Note: the PDK is modified. The flow below ran on ASAP7 with modified .lib files, in which the cells' delays, pin capacitances and power were randomly rescaled. The results are therefore not those of the original ASAP7. The other PDK files (.lef, .gds, wire RC) are unchanged.

### src/rtl/alu_issue_if.sv
// Fetch / regfile / ALU / writeback / branch signals seen by the ALU issue controller.
// The master modport is the controller side; the slave modport is its environment.
interface alu_issue_if #(
  parameter int MAX_SIZE   = 32,
  parameter int REG_ADDR_W = 5
);
  logic                  instr_valid;
  logic                  instr_ready;
  logic [31:0]           instr;
  logic [REG_ADDR_W-1:0] rs1_addr;
  logic [REG_ADDR_W-1:0] rs2_addr;
  logic [MAX_SIZE-1:0]   rs1_data;
  logic [MAX_SIZE-1:0]   rs2_data;
  logic [MAX_SIZE-1:0]   alu_in0;
  logic [MAX_SIZE-1:0]   alu_in1;
  logic [2:0]            alu_op;
  logic [MAX_SIZE-1:0]   alu_result;
  logic                  alu_zero;
  logic                  wb_valid;
  logic                  wb_ready;
  logic [REG_ADDR_W-1:0] wb_addr;
  logic [MAX_SIZE-1:0]   wb_data;
  logic                  br_valid;
  logic                  br_taken;
  logic                  illegal;

  modport master (
    input  instr_valid, instr, rs1_data, rs2_data, alu_result, alu_zero, wb_ready,
    output instr_ready, rs1_addr, rs2_addr, alu_in0, alu_in1, alu_op,
           wb_valid, wb_addr, wb_data, br_valid, br_taken, illegal
  );

  modport slave (
    output instr_valid, instr, rs1_data, rs2_data, alu_result, alu_zero, wb_ready,
    input  instr_ready, rs1_addr, rs2_addr, alu_in0, alu_in1, alu_op,
           wb_valid, wb_addr, wb_data, br_valid, br_taken, illegal
  );
endinterface

### src/rtl/alu_issue_ctrl.sv
// ALU issue controller: one instruction in flight, accept->wb_valid 3 cycles, held until wb_ready.
// Optional ALU_ISSUE_STATS_EN adds retired_cnt/illegal_cnt outputs.
module alu_issue_ctrl #(
  parameter int MAX_SIZE   = 32,
  parameter int REG_ADDR_W = 5
) (
  input  logic         clk,
  input  logic         rst_n,
  alu_issue_if.master  bus
`ifdef ALU_ISSUE_STATS_EN
  ,
  output logic [31:0]  retired_cnt,
  output logic [15:0]  illegal_cnt
`endif
);

  localparam logic [6:0] OPC_R = 7'b0110011;
  localparam logic [6:0] OPC_I = 7'b0010011;
  localparam logic [6:0] OPC_B = 7'b1100011;

  localparam logic [2:0] OP_ADD = 3'b000;
  localparam logic [2:0] OP_SUB = 3'b001;
  localparam logic [2:0] OP_AND = 3'b010;
  localparam logic [2:0] OP_OR  = 3'b011;
  localparam logic [2:0] OP_XOR = 3'b100;
  localparam logic [2:0] OP_SLT = 3'b101;

  typedef enum logic [1:0] {IDLE, DECODE, EXEC, WB} state_t;

  state_t                state_q;
  logic [31:0]           instr_q;
  logic                  is_br_q;
  logic                  is_bne_q;
  logic [REG_ADDR_W-1:0] rd_q;
  logic [MAX_SIZE-1:0]   alu_in0_q;
  logic [MAX_SIZE-1:0]   alu_in1_q;
  logic [2:0]            alu_op_q;
  logic                  wb_valid_q;
  logic [REG_ADDR_W-1:0] wb_addr_q;
  logic [MAX_SIZE-1:0]   wb_data_q;
  logic                  br_valid_q;
  logic                  br_taken_q;
  logic                  illegal_q;

  logic                  legal_d;
  logic [2:0]            alu_op_d;
  logic [MAX_SIZE-1:0]   alu_in1_d;
  logic                  is_br_d;
  logic                  is_bne_d;
  logic [MAX_SIZE-1:0]   imm_sext;
  logic [6:0]            opcode;
  logic [2:0]            funct3;

  assign opcode   = instr_q[6:0];
  assign funct3   = instr_q[14:12];
  assign imm_sext = {{(MAX_SIZE-12){instr_q[31]}}, instr_q[31:20]};

  // Decode of the latched word; only consumed while in DECODE.
  always_comb begin
    legal_d   = 1'b0;
    alu_op_d  = OP_ADD;
    alu_in1_d = bus.rs2_data;
    is_br_d   = 1'b0;
    is_bne_d  = 1'b0;
    case (opcode)
      OPC_R, OPC_I: begin
        legal_d = 1'b1;
        case (funct3)
          3'b000:  alu_op_d = (opcode == OPC_R && instr_q[30]) ? OP_SUB : OP_ADD;
          3'b111:  alu_op_d = OP_AND;
          3'b110:  alu_op_d = OP_OR;
          3'b100:  alu_op_d = OP_XOR;
          3'b010:  alu_op_d = OP_SLT;
          default: legal_d  = 1'b0;
        endcase
        if (opcode == OPC_I) alu_in1_d = imm_sext;
      end
      OPC_B: begin
        legal_d  = (funct3 == 3'b000) || (funct3 == 3'b001);
        alu_op_d = OP_SUB;
        is_br_d  = 1'b1;
        is_bne_d = funct3[0];
      end
      default: legal_d = 1'b0;
    endcase
  end

  always_ff @(posedge clk) begin
    if (!rst_n) begin
      state_q    <= IDLE;
      instr_q    <= '0;
      is_br_q    <= 1'b0;
      is_bne_q   <= 1'b0;
      rd_q       <= '0;
      alu_in0_q  <= '0;
      alu_in1_q  <= '0;
      alu_op_q   <= '0;
      wb_valid_q <= 1'b0;
      wb_addr_q  <= '0;
      wb_data_q  <= '0;
      br_valid_q <= 1'b0;
      br_taken_q <= 1'b0;
      illegal_q  <= 1'b0;
    end else begin
      br_valid_q <= 1'b0;
      illegal_q  <= 1'b0;
      case (state_q)
        IDLE: begin
          if (bus.instr_valid) begin
            instr_q <= bus.instr;
            state_q <= DECODE;
          end
        end
        DECODE: begin
          if (legal_d) begin
            alu_in0_q <= bus.rs1_data;
            alu_in1_q <= alu_in1_d;
            alu_op_q  <= alu_op_d;
            is_br_q   <= is_br_d;
            is_bne_q  <= is_bne_d;
            rd_q      <= instr_q[11:7];
            state_q   <= EXEC;
          end else begin
            illegal_q <= 1'b1;
            state_q   <= IDLE;
          end
        end
        EXEC: begin
          if (is_br_q) begin
            br_valid_q <= 1'b1;
            br_taken_q <= bus.alu_zero ^ is_bne_q;
            state_q    <= IDLE;
          end else if (rd_q == '0) begin
            state_q <= IDLE;
          end else begin
            wb_data_q  <= bus.alu_result;
            wb_addr_q  <= rd_q;
            wb_valid_q <= 1'b1;
            state_q    <= WB;
          end
        end
        WB: begin
          if (bus.wb_ready) begin
            wb_valid_q <= 1'b0;
            state_q    <= IDLE;
          end
        end
        default: state_q <= IDLE;
      endcase
    end
  end

`ifdef ALU_ISSUE_STATS_EN
  logic [31:0] retired_q;
  logic [15:0] illegal_cnt_q;

  // Retirement = wb handshake, rd==0 discard, or resolved branch.
  always_ff @(posedge clk) begin
    if (!rst_n) begin
      retired_q     <= '0;
      illegal_cnt_q <= '0;
    end else begin
      if ((state_q == WB && bus.wb_ready) || state_q == EXEC && (is_br_q || rd_q == '0))
        retired_q <= retired_q + 32'd1;
      if (state_q == DECODE && !legal_d)
        illegal_cnt_q <= illegal_cnt_q + 16'd1;
    end
  end

  assign retired_cnt = retired_q;
  assign illegal_cnt = illegal_cnt_q;
`endif

  // Gated by rst_n so nothing is accepted while reset is asserted.
  assign bus.instr_ready = rst_n && (state_q == IDLE);
  assign bus.rs1_addr    = instr_q[19:15];
  assign bus.rs2_addr    = instr_q[24:20];
  assign bus.alu_in0     = alu_in0_q;
  assign bus.alu_in1     = alu_in1_q;
  assign bus.alu_op      = alu_op_q;
  assign bus.wb_valid    = wb_valid_q;
  assign bus.wb_addr     = wb_addr_q;
  assign bus.wb_data     = wb_data_q;
  assign bus.br_valid    = br_valid_q;
  assign bus.br_taken    = br_taken_q;
  assign bus.illegal     = illegal_q;

endmodule
### src/flat_wrapper.sv
// flat-port wrapper written by rule: the top's interface ports become plain ports
module alu_issue_ctrl_flat 
#(
  parameter int MAX_SIZE   = 32,
  parameter int REG_ADDR_W = 5
)
  (clk, rst_n, bus_instr_valid, bus_instr, bus_rs1_data, bus_rs2_data, bus_alu_result, bus_alu_zero, bus_wb_ready, bus_instr_ready, bus_rs1_addr, bus_rs2_addr, bus_alu_in0, bus_alu_in1, bus_alu_op, bus_wb_valid, bus_wb_addr, bus_wb_data, bus_br_valid, bus_br_taken, bus_illegal);
  alu_issue_if #(.MAX_SIZE(MAX_SIZE), .REG_ADDR_W(REG_ADDR_W)) bus_i ();
  input  logic clk;
  input  logic rst_n;
  input wire logic [$bits(bus_i.instr_valid)-1:0] bus_instr_valid;
  input wire logic [$bits(bus_i.instr)-1:0] bus_instr;
  input wire logic [$bits(bus_i.rs1_data)-1:0] bus_rs1_data;
  input wire logic [$bits(bus_i.rs2_data)-1:0] bus_rs2_data;
  input wire logic [$bits(bus_i.alu_result)-1:0] bus_alu_result;
  input wire logic [$bits(bus_i.alu_zero)-1:0] bus_alu_zero;
  input wire logic [$bits(bus_i.wb_ready)-1:0] bus_wb_ready;
  output wire logic [$bits(bus_i.instr_ready)-1:0] bus_instr_ready;
  output wire logic [$bits(bus_i.rs1_addr)-1:0] bus_rs1_addr;
  output wire logic [$bits(bus_i.rs2_addr)-1:0] bus_rs2_addr;
  output wire logic [$bits(bus_i.alu_in0)-1:0] bus_alu_in0;
  output wire logic [$bits(bus_i.alu_in1)-1:0] bus_alu_in1;
  output wire logic [$bits(bus_i.alu_op)-1:0] bus_alu_op;
  output wire logic [$bits(bus_i.wb_valid)-1:0] bus_wb_valid;
  output wire logic [$bits(bus_i.wb_addr)-1:0] bus_wb_addr;
  output wire logic [$bits(bus_i.wb_data)-1:0] bus_wb_data;
  output wire logic [$bits(bus_i.br_valid)-1:0] bus_br_valid;
  output wire logic [$bits(bus_i.br_taken)-1:0] bus_br_taken;
  output wire logic [$bits(bus_i.illegal)-1:0] bus_illegal;
  assign bus_i.instr_valid = bus_instr_valid;
  assign bus_i.instr = bus_instr;
  assign bus_i.rs1_data = bus_rs1_data;
  assign bus_i.rs2_data = bus_rs2_data;
  assign bus_i.alu_result = bus_alu_result;
  assign bus_i.alu_zero = bus_alu_zero;
  assign bus_i.wb_ready = bus_wb_ready;
  assign bus_instr_ready = bus_i.instr_ready;
  assign bus_rs1_addr = bus_i.rs1_addr;
  assign bus_rs2_addr = bus_i.rs2_addr;
  assign bus_alu_in0 = bus_i.alu_in0;
  assign bus_alu_in1 = bus_i.alu_in1;
  assign bus_alu_op = bus_i.alu_op;
  assign bus_wb_valid = bus_i.wb_valid;
  assign bus_wb_addr = bus_i.wb_addr;
  assign bus_wb_data = bus_i.wb_data;
  assign bus_br_valid = bus_i.br_valid;
  assign bus_br_taken = bus_i.br_taken;
  assign bus_illegal = bus_i.illegal;
  alu_issue_ctrl #(.MAX_SIZE(MAX_SIZE), .REG_ADDR_W(REG_ADDR_W)) u_core (.clk(clk), .rst_n(rst_n), .bus(bus_i));
endmodule
### config.mk
export PLATFORM = asap7
export DESIGN_NAME = alu_issue_ctrl_flat
export DESIGN_NICKNAME = d
export VERILOG_FILES = /design/src/rtl/alu_issue_if.sv /design/src/rtl/alu_issue_ctrl.sv /design/src/flat_wrapper.sv
export SDC_FILE = /design/constraint.sdc
export NUM_CORES = 1
export LEC_CHECK = 0
export ABC_CLOCK_PERIOD_IN_PS = 705
export BUFFER_PORTS_ARGS = -buffer_cell BUFx2_ASAP7_75t_R
export CAP_MARGIN = 10
export CORE_MARGIN = 1.5
export CORE_UTILIZATION = 35
export CORNER = WC
export DETAILED_ROUTE_END_ITERATION = 12
export GPL_TIMING_DRIVEN = 0
export PLACE_DENSITY_LB_ADDON = 0.3
export SKIP_CTS_REPAIR_TIMING = 1
export SLEW_MARGIN = 20
export SYNTH_ARGS = -nofsm -noshare
export SYNTH_HDL_FRONTEND = slang
export SYNTH_SLANG_ARGS = --single-unit
export WC_NLDM_LIB_FILES = /design/modified/asap7sc7p5t_AO_RVT_SS_nldm_211120.lib /design/modified/asap7sc7p5t_INVBUF_RVT_SS_nldm_220122.lib /design/modified/asap7sc7p5t_OA_RVT_SS_nldm_211120.lib /design/modified/asap7sc7p5t_SIMPLE_RVT_SS_nldm_211120.lib /design/modified/asap7sc7p5t_SEQ_RVT_SS_nldm_220123.lib
### constraint.sdc
# times in ps, capacitances in fF
create_clock -name clk -period 705 [get_ports clk]
set_input_delay 0 -clock clk [delete_from_list [all_inputs] [get_ports clk]]
set_output_delay 0 -clock clk [all_outputs]
set_load 0.5 [all_outputs]
### asap7_excerpts/config.mk
# Some lines of asap7/config.mk
# A value set with ?= is a default, which the design's own settings replace.
export DONT_USE_CELLS          = *x1p*_ASAP7* *xp*_ASAP7*
export DONT_USE_CELLS          += SDF* ICG*
export PLACE_DENSITY ?= 0.60
export MIN_ROUTING_LAYER       ?= M2
export MIN_CLK_ROUTING_LAYER   ?= M4
export MAX_ROUTING_LAYER       ?= M7
### asap7_excerpts/tech.lef
# Some lines of asap7/lef/asap7_tech_1x_201209.lef
LAYER M2
  TYPE ROUTING ;
  DIRECTION HORIZONTAL ;
  WIDTH 0.018 ;
  PITCH 0.045 0.036 ;
END M2
LAYER M3
  TYPE ROUTING ;
  DIRECTION VERTICAL ;
  PITCH 0.036 ;
  WIDTH 0.018 ;
END M3
LAYER M4
  TYPE ROUTING ;
  DIRECTION HORIZONTAL ;
  PITCH 0.048 ;
  WIDTH 0.024 ;
END M4
LAYER M5
  TYPE ROUTING ;
  DIRECTION VERTICAL ;
  PITCH 0.048 ;
  WIDTH 0.024 ;
END M5
LAYER M6
  TYPE ROUTING ;
  DIRECTION HORIZONTAL ;
  PITCH 0.064 ;
  WIDTH 0.032 ;
END M6
LAYER M7
  TYPE ROUTING ;
  DIRECTION VERTICAL ;
  PITCH 0.064 ;
  WIDTH 0.032 ;
  TYPE ROUTING ;
  DIRECTION VERTICAL ;
END M7
# Some lines of asap7/lef/asap7sc7p5t_28_R_1x_220121a.lef
SITE asap7sc7p5t
  CLASS CORE ;
  SIZE 0.054 BY 0.270 ;
END asap7sc7p5t
### asap7_excerpts/setRC.tcl
# Some lines of asap7/setRC.tcl
# Resistance in kohm and capacitance in fF, per um of wire. Final timing uses extracted values instead.
set_layer_rc -layer M2 -resistance 4.62311E-02 -capacitance 1.84542E-01
set_layer_rc -layer M3 -resistance 3.63251E-02 -capacitance 1.53955E-01
set_layer_rc -layer M4 -resistance 2.03083E-02 -capacitance 1.89434E-01
set_layer_rc -layer M5 -resistance 1.93005E-02 -capacitance 1.71593E-01
set_layer_rc -layer M6 -resistance 1.18619E-02 -capacitance 1.76146E-01
set_layer_rc -layer M7 -resistance 1.25311E-02 -capacitance 1.47030E-01
set_wire_rc -signal -resistance 3.23151E-02 -capacitance 1.73323E-01
set_wire_rc -clock -resistance 5.13971E-02 -capacitance 1.44549E-01
### asap7_excerpts/modified/cells.lib
/* Modified .lib (not the original ASAP7 values) */
/* Excerpt of the modified library that the flow read. Cells: for some kinds of gate, the type with
   the most instances after synthesis of the first run. It also covers part of the worst setup path
   after synthesis of the first run. Some of that path's arcs have their delay table, with only the
   index points near the path's slews and loads. Where several tables fit an arc's edges, the
   slowest sets its delay; tables that set no delay on this path are left out. Further tables are
   examples, with their first few index points only. Units and nominal conditions, the same in each
   file, are given once. Everything else is left out. */
/* /design/modified/asap7sc7p5t_AO_RVT_SS_nldm_211120.lib (modified) */
library (asap7sc7p5t_AO_RVT_SS_nldm_211120) {
  delay_model : table_lookup;
  capacitive_load_unit (1,ff);
  leakage_power_unit : "1pW";
  time_unit : "1ps";
  voltage_unit : "1V";
  nom_voltage : 0.63;
  lu_table_template (delay_template_7x7_x1) {
    variable_1 : input_net_transition;
    variable_2 : total_output_net_capacitance;
  }
  cell (AO21x1_ASAP7_75t_R) {
    area : 0.08748;
    leakage_power () {
      value : 1499.84;
    }
    pin (Y) {
      direction : output;
      function : "(A1 * A2) + (B)";
    }
    pin (A1) {
      direction : input;
      capacitance : 0.555666;
    }
    pin (A2) {
      direction : input;
      capacitance : 0.570512;
    }
    pin (B) {
      direction : input;
      capacitance : 0.571472;
    }
  }
  cell (AOI22x1_ASAP7_75t_R) {
    area : 0.1458;
    pin (Y) {
      direction : output;
      function : "(!A1 * !B1) + (!A1 * !B2) + (!A2 * !B1) + (!A2 * !B2)";
      timing () {
        related_pin : "A2";
        timing_sense : negative_unate;
        timing_type : combinational;
        when : "(A1 * !B1 * B2)";
        cell_rise (delay_template_7x7_x1) {
          index_1 ("20, 40, 80");
          index_2 ("1.44, 2.88, 5.76");
          values ( \
            "34.9022, 47.4927, 72.423", \
            "43.1765, 55.9583, 81.0166", \
            "55.2299, 71.5221, 98.2715" \
          );
        }
      }
    }
    pin (A1) {
      direction : input;
      capacitance : 1.06667;
    }
    pin (A2) {
      direction : input;
      capacitance : 1.21186;
    }
    pin (B1) {
      direction : input;
      capacitance : 0.973218;
    }
    pin (B2) {
      direction : input;
      capacitance : 1.12142;
    }
  }
}
/* /design/modified/asap7sc7p5t_INVBUF_RVT_SS_nldm_220122.lib (modified) */
library (asap7sc7p5t_INVBUF_RVT_SS_nldm_211120) {
  lu_table_template (delay_template_7x7_x1) {
    variable_1 : input_net_transition;
    variable_2 : total_output_net_capacitance;
  }
  power_lut_template (power_template_7x7_x1) {
    variable_1 : input_transition_time;
    variable_2 : total_output_net_capacitance;
  }
  cell (BUFx2_ASAP7_75t_R) {
    area : 0.0729;
    leakage_power () {
      value : 1961.34;
    }
    pin (Y) {
      direction : output;
      function : "A";
    }
    pin (A) {
      direction : input;
      capacitance : 0.59767;
    }
  }
  cell (BUFx3_ASAP7_75t_R) {
    area : 0.08748;
    pin (Y) {
      direction : output;
      function : "A";
      timing () {
        related_pin : "A";
        timing_sense : positive_unate;
        timing_type : combinational;
        cell_rise (delay_template_7x7_x1) {
          index_1 ("40, 80, 160");
          index_2 ("2.88, 5.76, 11.52, 23.04");
          values ( \
            "49.2895, 58.0203, 74.5782, 107.125", \
            "62.203, 71.1644, 87.8489, 120.279", \
            "80.3771, 89.6298, 106.243, 138.848" \
          );
        }
      }
    }
    pin (A) {
      direction : input;
      capacitance : 0.693494;
    }
  }
  cell (BUFx6f_ASAP7_75t_R) {
    area : 0.1458;
    pin (Y) {
      direction : output;
      function : "A";
      timing () {
        related_pin : "A";
        timing_sense : positive_unate;
        timing_type : combinational;
        cell_rise (delay_template_7x7_x1) {
          index_1 ("40, 80");
          index_2 ("2.88, 5.76, 11.52");
          values ( \
            "42.8099, 47.6992, 56.5543", \
            "54.9718, 60.1159, 69.0967" \
          );
        }
      }
    }
    pin (A) {
      direction : input;
      capacitance : 1.3207;
    }
  }
  cell (INVx1_ASAP7_75t_R) {
    area : 0.04374;
    leakage_power () {
      value : 643.514;
    }
    pin (Y) {
      direction : output;
      function : "!A";
      timing () {
        related_pin : "A";
        timing_sense : negative_unate;
        timing_type : combinational;
        cell_rise (delay_template_7x7_x1) {
          index_1 ("5, 10, 20");
          index_2 ("0.72, 1.44");
          values ( \
            "8.04818, 11.8449", \
            "9.48146, 13.3043", \
            "12.3201, 16.2233" \
          );
        }
      }
      internal_power () {
        related_pin : "A";
        rise_power (power_template_7x7_x1) {
          index_1 ("5, 10, 20");
          index_2 ("0.72, 1.44");
          values ( \
            "0.0632797, 0.0642566", \
            "0.0614708, 0.0628632", \
            "0.0593981, 0.0603608" \
          );
        }
      }
    }
    pin (A) {
      direction : input;
      capacitance : 0.659793;
    }
  }
}
/* /design/modified/asap7sc7p5t_OA_RVT_SS_nldm_211120.lib (modified) */
library (asap7sc7p5t_OA_RVT_SS_nldm_211120) {
  lu_table_template (delay_template_7x7_x1) {
    variable_1 : input_net_transition;
    variable_2 : total_output_net_capacitance;
  }
  power_lut_template (power_template_7x7_x1) {
    variable_1 : input_transition_time;
    variable_2 : total_output_net_capacitance;
  }
  cell (OA211x2_ASAP7_75t_R) {
    area : 0.11664;
    leakage_power () {
      value : 1212.15;
    }
    pin (Y) {
      direction : output;
      function : "(A1 * B * C) + (A2 * B * C)";
      timing () {
        related_pin : "A2";
        timing_sense : positive_unate;
        timing_type : combinational;
        cell_fall (delay_template_7x7_x1) {
          index_1 ("20, 40, 80");
          index_2 ("1.44, 2.88, 5.76");
          values ( \
            "54.0264, 60.3106, 70.3204", \
            "59.9972, 66.2809, 76.2757", \
            "72.6612, 78.9293, 88.9511" \
          );
        }
      }
      internal_power () {
        related_pin : "C";
        when : "(!A1 * A2 * B)";
        rise_power (power_template_7x7_x1) {
          index_1 ("5, 10, 20");
          index_2 ("1.44, 2.88");
          values ( \
            "0.151414, 0.155382", \
            "0.150702, 0.154682", \
            "0.149449, 0.153744" \
          );
        }
      }
    }
    pin (A1) {
      direction : input;
      capacitance : 0.538496;
    }
    pin (A2) {
      direction : input;
      capacitance : 0.57287;
    }
    pin (B) {
      direction : input;
      capacitance : 0.434281;
    }
    pin (C) {
      direction : input;
      capacitance : 0.446436;
    }
  }
  cell (OA21x2_ASAP7_75t_R) {
    area : 0.10206;
    pin (Y) {
      direction : output;
      function : "(A1 * B) + (A2 * B)";
      timing () {
        related_pin : "A2";
        timing_sense : positive_unate;
        timing_type : combinational;
        cell_rise (delay_template_7x7_x1) {
          index_1 ("20, 40");
          index_2 ("1.44, 2.88");
          values ( \
            "35.4571, 41.3753", \
            "41.9666, 47.8593" \
          );
        }
      }
    }
    pin (A1) {
      direction : input;
      capacitance : 0.610476;
    }
    pin (A2) {
      direction : input;
      capacitance : 0.64608;
    }
    pin (B) {
      direction : input;
      capacitance : 0.632614;
    }
  }
}
/* /design/modified/asap7sc7p5t_SIMPLE_RVT_SS_nldm_211120.lib (modified) */
library (asap7sc7p5t_SIMPLE_RVT_SS_nldm_211120) {
  lu_table_template (delay_template_7x7_x1) {
    variable_1 : input_net_transition;
    variable_2 : total_output_net_capacitance;
  }
  cell (AND2x2_ASAP7_75t_R) {
    area : 0.08748;
    leakage_power () {
      value : 2597.23;
    }
    pin (Y) {
      direction : output;
      function : "(A * B)";
      timing () {
        related_pin : "A";
        timing_sense : positive_unate;
        timing_type : combinational;
        cell_rise (delay_template_7x7_x1) {
          index_1 ("5, 10");
          index_2 ("1.44, 2.88");
          values ( \
            "27.4817, 32.992", \
            "28.8665, 34.3742" \
          );
        }
      }
    }
    pin (A) {
      direction : input;
      capacitance : 0.407221;
    }
    pin (B) {
      direction : input;
      capacitance : 0.446253;
    }
  }
  cell (NAND2x1_ASAP7_75t_R) {
    area : 0.08748;
    leakage_power () {
      value : 683.333;
    }
    pin (Y) {
      direction : output;
      function : "(!A) + (!B)";
      timing () {
        related_pin : "A";
        timing_sense : negative_unate;
        timing_type : combinational;
        cell_rise (delay_template_7x7_x1) {
          index_1 ("5, 10, 20");
          index_2 ("0.72, 1.44");
          values ( \
            "15.851, 20.8772", \
            "17.5921, 22.6614", \
            "21.3383, 26.3768" \
          );
        }
      }
    }
    pin (A) {
      direction : input;
      capacitance : 0.795413;
    }
    pin (B) {
      direction : input;
      capacitance : 0.795022;
    }
  }
  cell (NOR2x1_ASAP7_75t_R) {
    area : 0.08748;
    leakage_power () {
      value : 865.619;
    }
    pin (Y) {
      direction : output;
      function : "(!A * !B)";
      timing () {
        related_pin : "B";
        timing_sense : negative_unate;
        timing_type : combinational;
        cell_fall (delay_template_7x7_x1) {
          index_1 ("80, 160");
          index_2 ("1.44, 2.88");
          values ( \
            "35.5729, 46.8385", \
            "48.9169, 64.7923" \
          );
        }
      }
    }
    pin (A) {
      direction : input;
      capacitance : 0.977813;
    }
    pin (B) {
      direction : input;
      capacitance : 0.99388;
    }
  }
  cell (OR2x2_ASAP7_75t_R) {
    area : 0.08748;
    leakage_power () {
      value : 1518.64;
    }
    pin (Y) {
      direction : output;
      function : "(A) + (B)";
      timing () {
        related_pin : "A";
        timing_sense : positive_unate;
        timing_type : combinational;
        cell_rise (delay_template_7x7_x1) {
          index_1 ("5, 10");
          index_2 ("1.44, 2.88");
          values ( \
            "24.9144, 29.9822", \
            "26.7129, 31.7759" \
          );
        }
      }
    }
    pin (A) {
      direction : input;
      capacitance : 0.477764;
    }
    pin (B) {
      direction : input;
      capacitance : 0.491689;
    }
  }
  cell (XNOR2x2_ASAP7_75t_R) {
    area : 0.16038;
    leakage_power () {
      value : 3279.96;
    }
    pin (Y) {
      direction : output;
      function : "(A * B) + (!A * !B)";
      timing () {
        related_pin : "A";
        timing_sense : positive_unate;
        timing_type : combinational;
        when : "B";
        cell_rise (delay_template_7x7_x1) {
          index_1 ("5, 10, 20");
          index_2 ("1.44, 2.88, 5.76");
          values ( \
            "34.1595, 40.4636, 51.356", \
            "35.5771, 41.8835, 52.777", \
            "38.3712, 44.666, 55.5629" \
          );
        }
      }
    }
    pin (A) {
      direction : input;
      capacitance : 0.75784;
    }
    pin (B) {
      direction : input;
      capacitance : 0.721384;
    }
  }
}
/* /design/modified/asap7sc7p5t_SEQ_RVT_SS_nldm_220123.lib (modified) */
library (asap7sc7p5t_SEQ_RVT_SS_nldm_220123) {
  lu_table_template (delay_template_7x7) {
    variable_1 : input_net_transition;
    variable_2 : total_output_net_capacitance;
  }
  power_lut_template (passive_power_template_7x1) {
    variable_1 : input_transition_time;
  }
  cell (DFFHQNx1_ASAP7_75t_R) {
    area : 0.2916;
    leakage_power () {
      value : 2707.49;
    }
    pin (QN) {
      direction : output;
      function : "IQN";
      timing () {
        related_pin : "CLK";
        timing_sense : non_unate;
        timing_type : rising_edge;
        cell_rise (delay_template_7x7) {
          index_1 ("5, 10");
          index_2 ("2.88, 5.76, 11.52");
          values ( \
            "118.432, 146.51, 197.049", \
            "120.836, 148.909, 199.452" \
          );
        }
      }
    }
    pin (CLK) {
      direction : input;
      capacitance : 0.455571;
      internal_power () {
        when : "(!D * !QN)";
        fall_power (passive_power_template_7x1) {
          index_1 ("5, 10");
          values ( \
            "0.383607, 0.381819" \
          );
        }
      }
    }
    pin (D) {
      direction : input;
      capacitance : 0.535221;
    }
    ff (IQN,IQNN) {
      clocked_on : "CLK";
      next_state : "!D";
    }
  }
}
Results with the modified .lib:
Use of the excerpt's cells after synthesis of the first run
{ "synth_cells_by_type": {"columns": ["cell_type", "count", "area_um2"], "rows": [
  ["DFFHQNx1", 149, 43.448],
  ["OA211x2", 139, 16.213],
  ["INVx1", 136, 5.949],
  ["NAND2x1", 55, 4.811],
  ["BUFx2", 55, 4.010],
  ["OR2x2", 54, 4.724],
  ["AO21x1", 22, 1.925],
  ["OA21x2", 8, 0.816],
  ["NOR2x1", 7, 0.612],
  ["AND2x2", 4, 0.350],
  ["BUFx6f", 3, 0.437],
  ["BUFx3", 3, 0.262],
  ["XNOR2x2", 1, 0.160],
  ["AOI22x1", 1, 0.146],
  ["types not in the excerpt (15)", 72, 8.150],
  ["total", 709, 92.014]
]} }

Worst setup path after synthesis of the first run, arc by arc
Ideal clock, no wire load.
{ "synth_path_start": {"path_type": "reg-to-reg", "launch_clk_at_ps": 0.0} }
{ "synth_arcs": {"columns": ["cell_type", "arc", "edges", "in_slew_ps", "output_load_fF", "arc_delay_ps"], "rows": [
  ["DFFHQNx1", "CLK -> QN", "rise -> rise", 0.0, 3.90, 126.0],
  ["NOR2x1", "B -> Y", "rise -> fall", 96.4, 1.52, 39.0],
  ["OA211x2", "A2 -> Y", "fall -> fall", 40.4, 2.21, 63.5],
  ["AOI22x1", "A2 -> Y", "fall -> rise", 29.3, 1.89, 42.7],
  ["BUFx3", "A -> Y", "rise -> rise", 65.5, 8.47, 74.2],
  ["BUFx6f", "A -> Y", "rise -> rise", 61.5, 7.02, 56.3],
  ["AO21x1", "B -> Y", "rise -> rise", 31.8, 0.65, 37.6],
  ["OA21x2", "A2 -> Y", "rise -> rise", 24.2, 0.54, 33.1]
]} }
{ "synth_capture": {"arrival_ps": 472.4, "t_required_ps": 666.9, "path_slack_ps": 194.5} }

Results with the modified .lib:
==> metrics, run 1 <==
tightest slew margin relative to the limit 0.589; CTS tree built; Pins Over Slew Limit 0; number of inserted filler cells in the final layout 1418; CP endpoint kind flip-flop; aggregate global routing overflow 0; via/cell ratio 6.08; Iteration-0 DRC Markers 199; maximum fanout count along the critical path 10; maximum resistive drop on vdd 0.00154 V; Clock Tree Root BUFx4; antenna-violating nets left 0; power density cells 3190 nW/um^2; floorplan core area 258 um^2; top flip-flop cell by instance count after synthesis DFFHQNx1; top cell type by total area after synthesis DFFHQNx1; synthesis warning total 1; HPWL Detailed 1860 um; failing checks hold timing; first-pass GRT wire length 3580 um; maximum achievable frequency around 1600 MHz; Clock Skews 11.8 ps; clock edge transition at the registers on the reported setup and hold paths 33 ps; vias 8094; Max stage delay cell, worst path DFFHQNx1; fraction of registers with async set/reset 0; Sum Neg Setup Slack 0 ps; number of ports placed on the die boundary 252; DR WL/cell 1.95 um; Req. time, crit path 855 ps; cells along the critical path NOR2x1 > OA211x2 > AOI22x1 > BUFx3 > BUFx4f > OR2x2 > BUFx2 > OA211x2 > BUFx2; fin nets approximately 1300; Worst setup SP type flip-flop; total length of routed wires 2600 um; share of layout cells above drive strength 1 0.642; clock buffer depth 2; dominant cells by area after synthesis DFFHQNx1 (47%), OA211x2 (18%), INVx1 (6.5%); routed wl M4 roughly 260 um; leakage power figure between 1500 and 2000 nW; horizontal die dimension between 15 and 20 um; htree depth 4; post-route minimum period ~640 ps; via count of the first global-routing pass 6650; number of distinct library cell variants in the gate-level netlist after synthesis 29; Fin Hold WS -99.5 ps; number of buffers and inverters on the critical path 4; sequential area share after synthesis 0.472; post-synthesis instance area between 90 and 100 um^2; top post-synthesis cells by count DFFHQNx1 (149), OA211x2 (139), INVx1 (136); maximum number of pins on one net before global-route repair 17; slew of the pin with the lowest slew margin roughly 130 ps; total track usage 0.0773; area enclosed by the die boundary around 370 um^2; count of max-cap constraint violations 0; top-count cell post-synth DFFHQNx1; count of clock tree sinks 149; total DRC errors in the routed layout 0; unrepaired setup endpoints after global routing no; initial core utilization 0.357; number of hold-slack violations in the final timing report 88; M2 WL 1070 um; layout-stage area growth over the synthesis result 46.9%; number of buffers inserted during clock tree synthesis 17; height of the die 19.2 um; clock insertion delay at the later pin of the skew report 180 ps; synthesized net count approximately 840; FP Rows 59; run status finished, violations left; cell family contributing the most delay on the critical path buffers and inverters; cells after synthesis between 700 and 800; number of buffers inserted by port buffering 251; CP Data Arrival Time 787 ps; final period utilization 0.903; count of final setup violators 0; number of optimization iterations in the first detailed-route pass 2; detailed-routed wire length on M3 1120 um; routability congestion estimate from global placement 0.539; flops & latches, synth 149; class of the tightest hold or removal check primary input to flip-flop; fraction of post-synthesis cell area in the top cell type by area 0.472; average footprint of a synthesized cell roughly 0.13 um^2; number of diodes added for antenna fixing 0; Critical Path Max Stage Delay between 150 and 200 ps; Setup CP Type flip-flop to flip-flop
logic make-up (layout without fill, tap and decap cells):
kind of cell | Yosys count | in the layout | share of synthesized area
buffers and inverters | 202 | 707 | 0.124
AO/OA/AOI/OAI | 187 | 187 | 0.237
flip-flops | 149 | 149 | 0.472
XOR/XNOR | 2 | 2 | 0.00349
AND/OR/NAND/NOR | 169 | 169 | 0.163
report_power, final:
group,total [mW],switching (mW),internal (mW)
Combinational,0.0494,0.0170,0.0310
Sequential,0.173,0.00269,0.170
Clock,0.208,0.0836,0.124
Total,0.431,0.103,0.326
worst reg2reg max path: stages (launching register included):
cell      delay, ps
DFFHQNx1        151
NOR2x1           45
OA211x2          66
AOI22x1          49
BUFx3            87
BUFx4f           69
OR2x2            35
BUFx2            31
OA211x2          39
BUFx2            36
through the flow:
step                cells  setup slack (ps)   util  instance area (um^2)  power [mW]
finish               1332              68.3  0.524                   135       0.431
global route         1332              43.6  0.524                   135       0.442
CTS                  1109               122  0.461                   119       0.419
detailed placement   1078               129  0.441                   114       0.215
global placement     1078               132  0.441                   114       0.214
floorplan             709               194      -                  92.0       0.198
layout by cell type, fill, tap and decap left out, drive strengths merged, types with 3 or more instances in the layout:
cell and instances:
BUF 561, DFFHQN 149, INV 146, OA211 139
NAND2 55, OR2 54, OR3 37, AO21 22
AOI211 11, OA21 8, NOR2 7, AND3 4
AND2 4, AND5 3, AND4 3
state kept, by name, indices dropped and copies added, names as in the netlist, 2 cells and up:
signal / count
u_core.bus.alu_in0: 32
u_core.bus.alu_in1: 32
u_core.bus.wb_data: 32
u_core.instr_q: 32
u_core.bus.wb_addr: 5
u_core.rd_q: 5
u_core.bus.alu_op: 3
u_core.state_q: 2
routing by layer:
layer | GRT usage | part of all wire | up-vias
M6 | 0 | 0 | 0
M1 | - | - | 3326
M7 | 0 | 0 | -
M5 | 0.0308 | 0.057 | 0
M2 | 0.178 | 0.41 | 4179
M4 | 0.0426 | 0.10 | 137
M3 | 0.133 | 0.43 | 452
cell type report:
type,instances,area [um^2],area share
buffer,66,5.44,0.0402
clock buffer,21,4.33,0.0320
clock inverter,10,0.816,0.00604
inverter,136,5.95,0.0440
multi-input combinational,358,37.2,0.275
sequential,149,43.4,0.321
tap,118,3.44,0.0255
timing repair buffer,474,34.6,0.256
worst paths after layout:
path	startpoint	to	slack, ps	cells past startpoint
max	u_core.instr_q[14]	u_core.bus.alu_in0[14]	68	9
min	bus_alu_result[22]	u_core.bus.wb_data[22]	-99	3
max reg2reg	u_core.instr_q[14]	u_core.bus.alu_in0[14]	68	9
min reg2reg	u_core.bus.alu_in1[3]	u_core.bus.alu_in1[3]	120	1
No activity file was read; power rests on OpenSTA's default activity.
==> run 2: changes to the inputs <==
--- a/config.mk
+++ b/config.mk
@@ -9,7 +9,7 @@
 export BUFFER_PORTS_ARGS = -buffer_cell BUFx2_ASAP7_75t_R
 export CAP_MARGIN = 10
 export CORE_MARGIN = 1.5
-export CORE_UTILIZATION = 35
+export CORE_UTILIZATION = 51
 export CORNER = WC
 export DETAILED_ROUTE_END_ITERATION = 12
 export GPL_TIMING_DRIVEN = 0
Results with the modified .lib:
==> metrics, run 2 (synthesis gave the netlist of run 1 again) <==
run status finished, violations left; failing checks hold timing; area used by sequential logic in the layout 43.4 um^2; height of the die 16.4 um; count of max-cap constraint violations 0; htree depth 4; area taken by multi-input logic gates around 37 um^2; maximum fanout count along the critical path 10; CP Data Arrival Time 787 ps; count of final setup violators 0; most common cell after layout, fill and taps aside BUFx2; number of optimization iterations in the first detailed-route pass 4; power density cells 3280 nW/um^2; M2 track utilization from global routing 0.223; cells along the critical path NOR2x1 > OA211x2 > AOI22x1 > BUFx3 > BUFx4f > OR2x2 > BUFx2 > OA211x2 > BUFx2; slack of the worst reg-to-reg path 67 ps; DR WL/cell 2.00 um; class of the tightest hold or removal check primary input to flip-flop; total length of routed wires 2620 um; count of clock tree sinks roughly 150; detailed-routed wire length on M3 1220 um; busiest metal layer after global routing M2; tightest slew margin relative to the limit 0.587; maximum number of pins on one net before global-route repair 17; vias around 8500; Post-Layout Cell Count 1309; Pins Over Slew Limit 0; M3 capacity usage during global routing 0.177; crit path launch u_core.instr_q[14]; final period utilization 0.904; worst hold stages 3; CP endpoint kind flip-flop; fin nets 1331; end of the worst register-to-register path u_core.bus.alu_in0[12]; Worst setup SP type flip-flop; horizontal die dimension 16.4 um; floorplan core area roughly 180 um^2; number of ports placed on the die boundary 252; Iteration-0 DRC Markers 167; area enclosed by the die boundary 270 um^2; Cells after DPL 1058; M2 WL 932 um; layout-stage area growth over the synthesis result 46.3%; number of inserted filler cells in the final layout 831; number of diodes added for antenna fixing 0; maximum achievable frequency around 1600 MHz; Max stage delay cell, worst path DFFHQNx1; Critical Path Max Stage Delay approximately 150 ps; FP Rows 49; hold path startpoint bus_alu_result[21]; post-route minimum period 638 ps; clock insertion delay at the later pin of the skew report 180 ps; Clock Skews between 10 and 15 ps; Sum Neg Setup Slack 0 ps; maximum resistive drop on vdd 0.00155 V; total DRC errors in the routed layout 0; FF-to-FF path depth 9; via count of the first global-routing pass 6751; M4 Resource Use GR 0.0534; Req. time, crit path roughly 850 ps; first-pass GRT wire length 3440 um; share of layout cells above drive strength 1 0.641; clock edge transition at the registers on the reported setup and hold paths 33 ps; CTS tree built; total track usage 0.0999; leakage power figure between 1500 and 2000 nW; via/cell ratio 6.46; Setup CP Type flip-flop to flip-flop; number of buffers inserted during clock tree synthesis 17; clock buffer depth 2; initial core utilization 0.519; slew of the pin with the lowest slew margin between 100 and 150 ps; launching point of the worst reg2reg path u_core.instr_q[14]; number of hold-slack violations in the final timing report 89; aggregate global routing overflow 0; antenna-violating nets left 0; Fin Hold WS -97.7 ps; Clock Tree Root BUFx4; number of buffers inserted by port buffering 251; HPWL Detailed 1770 um; routed wl M4 322 um; leading cell types in the layout, fill and taps excluded BUFx2 (528), DFFHQNx1 (149), OA211x2 (139); routability congestion estimate from global placement about 0.57; unrepaired setup endpoints after global routing no; Worst Hold Path EP u_core.bus.wb_data[21]
==> run 2: cell types whose count changed in the layout (fill, tap and decap cells not counted), sizes merged <==
cell / before / now
BUF: 561 / 560
INV: 146 / 144
==> run 2: worst max path at each step <==
stage,endpoint,slack (ps),cells after the start
CTS,u_core.bus.alu_in1[20],131,6
global placement,u_core.bus.alu_in1[20],140,6
finish,u_core.bus.alu_in0[12],67,9
floorplan,u_core.bus.alu_op[0],194,7
detailed placement,u_core.bus.alu_in1[16],137,6
global route,u_core.bus.alu_in0[12],41,9
==> run 2: power breakdown <==
part	leakage, nW	internal, mW	switching [mW]
clock	113	0.137	0.0816
combinational	1330	0.0305	0.0172
sequential	330	0.170	0.00280
==> run 2: layout make-up <==
cell class | count | area share
Tap cell | 98 | 0.0212
Inverter | 136 | 0.0442
Buffer | 66 | 0.0404
Multi-Input combinational cell | 358 | 0.276
Sequential cell | 149 | 0.323
Clock inverter | 8 | 0.00487
Clock buffer | 24 | 0.0360
Timing Repair Buffer | 470 | 0.254
==> run 2: critical path: cells and delay by family (launching register included) <==
family,cells,cell delay [ps]
buf+inv,4,222
compound gates,3,154
flops,1,150
simple gates,2,79
==> run 2: routing by layer <==
metal  vias to the layer above  part of all wire
M7                           -                 0
M3                         637              0.46
M5                           0             0.055
M2                        4339              0.36
M4                         155              0.12
M1                        3319                 -
M6                           0                 0
==> run 2: metrics by stage <==
stage	area [um^2]	util	worst slack [ps]	power [mW]	hold slack (ps)
after floorplan	92.0	-	194	0.198	17.8
after global placement	113	0.639	140	0.214	61.4
after detailed placement	113	0.639	137	0.214	61.5
after CTS	119	0.670	131	0.428	-136
after global routing	135	0.760	41.3	0.451	-108
final	135	0.760	67.4	0.441	-97.7
==> run 3: changes to the inputs <==
--- a/config.mk
+++ b/config.mk
@@ -13,7 +13,7 @@
 export CORNER = WC
 export DETAILED_ROUTE_END_ITERATION = 12
 export GPL_TIMING_DRIVEN = 0
-export PLACE_DENSITY_LB_ADDON = 0.3
+export PLACE_DENSITY = 0.81
 export SKIP_CTS_REPAIR_TIMING = 1
 export SLEW_MARGIN = 20
 export SYNTH_ARGS = -nofsm -noshare
Results with the modified .lib:
==> metrics, run 3 (synthesis gave the netlist of run 1 again) <==
antenna-violating nets left 0; Critical Path Max Stage Delay 152 ps; unrepaired setup endpoints after global routing no; aggregate global routing overflow 0; maximum achievable frequency about 1600 MHz; Req. time, crit path roughly 850 ps; first-pass GRT wire length 3430 um; maximum resistive drop on vdd 0.00177 V; FF-to-FF path depth 9; floorplan core area 177 um^2; Fin Hold WS -96.8 ps; Iteration-0 DRC Markers 182; fin nets 1333; number of ports placed on the die boundary 252; htree depth 4; final period utilization 0.903; Clock Tree Root BUFx4; maximum fanout count along the critical path 10; most common cell after layout, fill and taps aside BUFx2; total track usage 0.101; area enclosed by the die boundary between 200 and 300 um^2; Clock Skews 11.6 ps; cell family contributing the most delay on the critical path buffers and inverters; failing checks hold timing; worst setup slack after layout 68.6 ps; count of max-cap constraint violations 0; layout-stage area growth over the synthesis result 46.8%; number of inserted filler cells in the final layout roughly 810; FP Rows 49; Post-Place Setup Slack 137 ps; power density cells 3370 nW/um^2; Stages on worst setup path 9; count of clock tree sinks about 150; class of the tightest hold or removal check primary input to flip-flop; clock edge transition at the registers on the reported setup and hold paths 33 ps; horizontal die dimension 16.4 um; number of diodes added for antenna fixing 0; CP Data Arrival Time roughly 780 ps; Worst setup SP type flip-flop; run status finished, violations left; number of optimization iterations in the first detailed-route pass 4; maximum number of pins on one net before global-route repair 17; CP endpoint kind flip-flop; Max stage delay cell, worst path DFFHQNx1; Setup CP Type flip-flop to flip-flop; via/cell ratio about 6.4; DR WL/cell about 2.0 um; Pins Over Slew Limit 0; vias approximately 8400; Area after DPL 113 um^2; worst hold stages 3; cells along the critical path NOR2x1 > OA211x2 > AOI22x1 > BUFx3 > BUFx4f > OR2x2 > BUFx2 > OA211x2 > BUFx2; Sum Neg Setup Slack 0 ps; initial core utilization 0.519; number of buffers inserted during clock tree synthesis 17; height of the die 16.4 um; leading cell types in the layout, fill and taps excluded BUFx2 (532), DFFHQNx1 (149), OA211x2 (139); number of buffers inserted by port buffering roughly 250; Final Power around 0.46 mW; tightest slew margin relative to the limit 0.589; slew of the pin with the lowest slew margin between 100 and 150 ps; number of hold-slack violations in the final timing report 88; leakage power figure about 1800 nW; HPWL Detailed approximately 1800 um; clock buffer depth 2; total DRC errors in the routed layout 0; CTS tree built; routability congestion estimate from global placement 0.566; clock insertion delay at the later pin of the skew report around 180 ps; number of buffers and inverters on the critical path 4; share of layout cells above drive strength 1 0.641; post-route minimum period 636 ps; total length of routed wires 2690 um; via count of the first global-routing pass 6766; post-route design area 135 um^2; count of final setup violators 0
[run 3: changes by cell type in the layout (fill, tap and decap cells not counted)]
| cell | previous run | this run |
|---|---|---|
| INVx4 | 1 | 0 |
| INVx3 | 5 | 3 |
| BUFx10 | 17 | 20 |
| BUFx2 | 528 | 532 |
| INVx5 | 2 | 0 |
[run 3: report_power, final]
part	internal, mW	leakage [nW]	switching (mW)	total [mW]
clock	0.154	122	0.0783	0.232
combinational	0.0308	1330	0.0174	0.0495
sequential	0.171	330	0.00285	0.174
total	0.355	1780	0.0985	0.456
[run 3: metal layers]
metal / GRT usage / up-vias / wire length (um)
M1: - / 3323 / -
M2: 0.223 / 4252 / 934
M3: 0.181 / 644 / 1270
M4: 0.0518 / 146 / 329
M5: 0.0411 / 0 / 154
M6: 0 / 0 / 0
M7: 0 / - / 0
[run 3: stage by stage]
| stage | utilization | hold WS, ps | instances |
|---|---|---|---|
| final | 0.763 | -96.8 | 1311 |
| after detailed placement | 0.639 | 61.8 | 1058 |
| after global placement | 0.639 | 61.4 | 1058 |
| after global routing | 0.763 | -105 | 1311 |
| after CTS | 0.672 | -135 | 1090 |
| after floorplan | - | 17.8 | 709 |
[run 3: worst paths after layout]
kind / start / endpoint / slack [ps]
worst max-delay path: u_core.instr_q[14] / u_core.bus.alu_in0[19] / 69
worst min-delay path: bus_alu_result[23] / u_core.bus.wb_data[23] / -97
worst max register to register: u_core.instr_q[14] / u_core.bus.alu_in0[19] / 69
worst min register to register: u_core.bus.alu_in1[4] / u_core.bus.alu_in1[4] / 123
[run 3: worst register-to-register path: cells and delay by family (launching register included)]
family | cells | stage delay, ps
simple gates | 2 | 80
compound gates | 3 | 155
flops | 1 | 152
buf+inv | 4 | 218
[run 3: cell type report]
class	instances	area [um^2]	area share
tap	98	2.86	0.0212
timing repair buffer	472	34.4	0.255
multi-input combinational	358	37.2	0.275
clock buffer	29	5.60	0.0414
sequential	149	43.4	0.322
clock inverter	3	0.219	0.00162
inverter	136	5.95	0.0440
buffer	66	5.44	0.0403
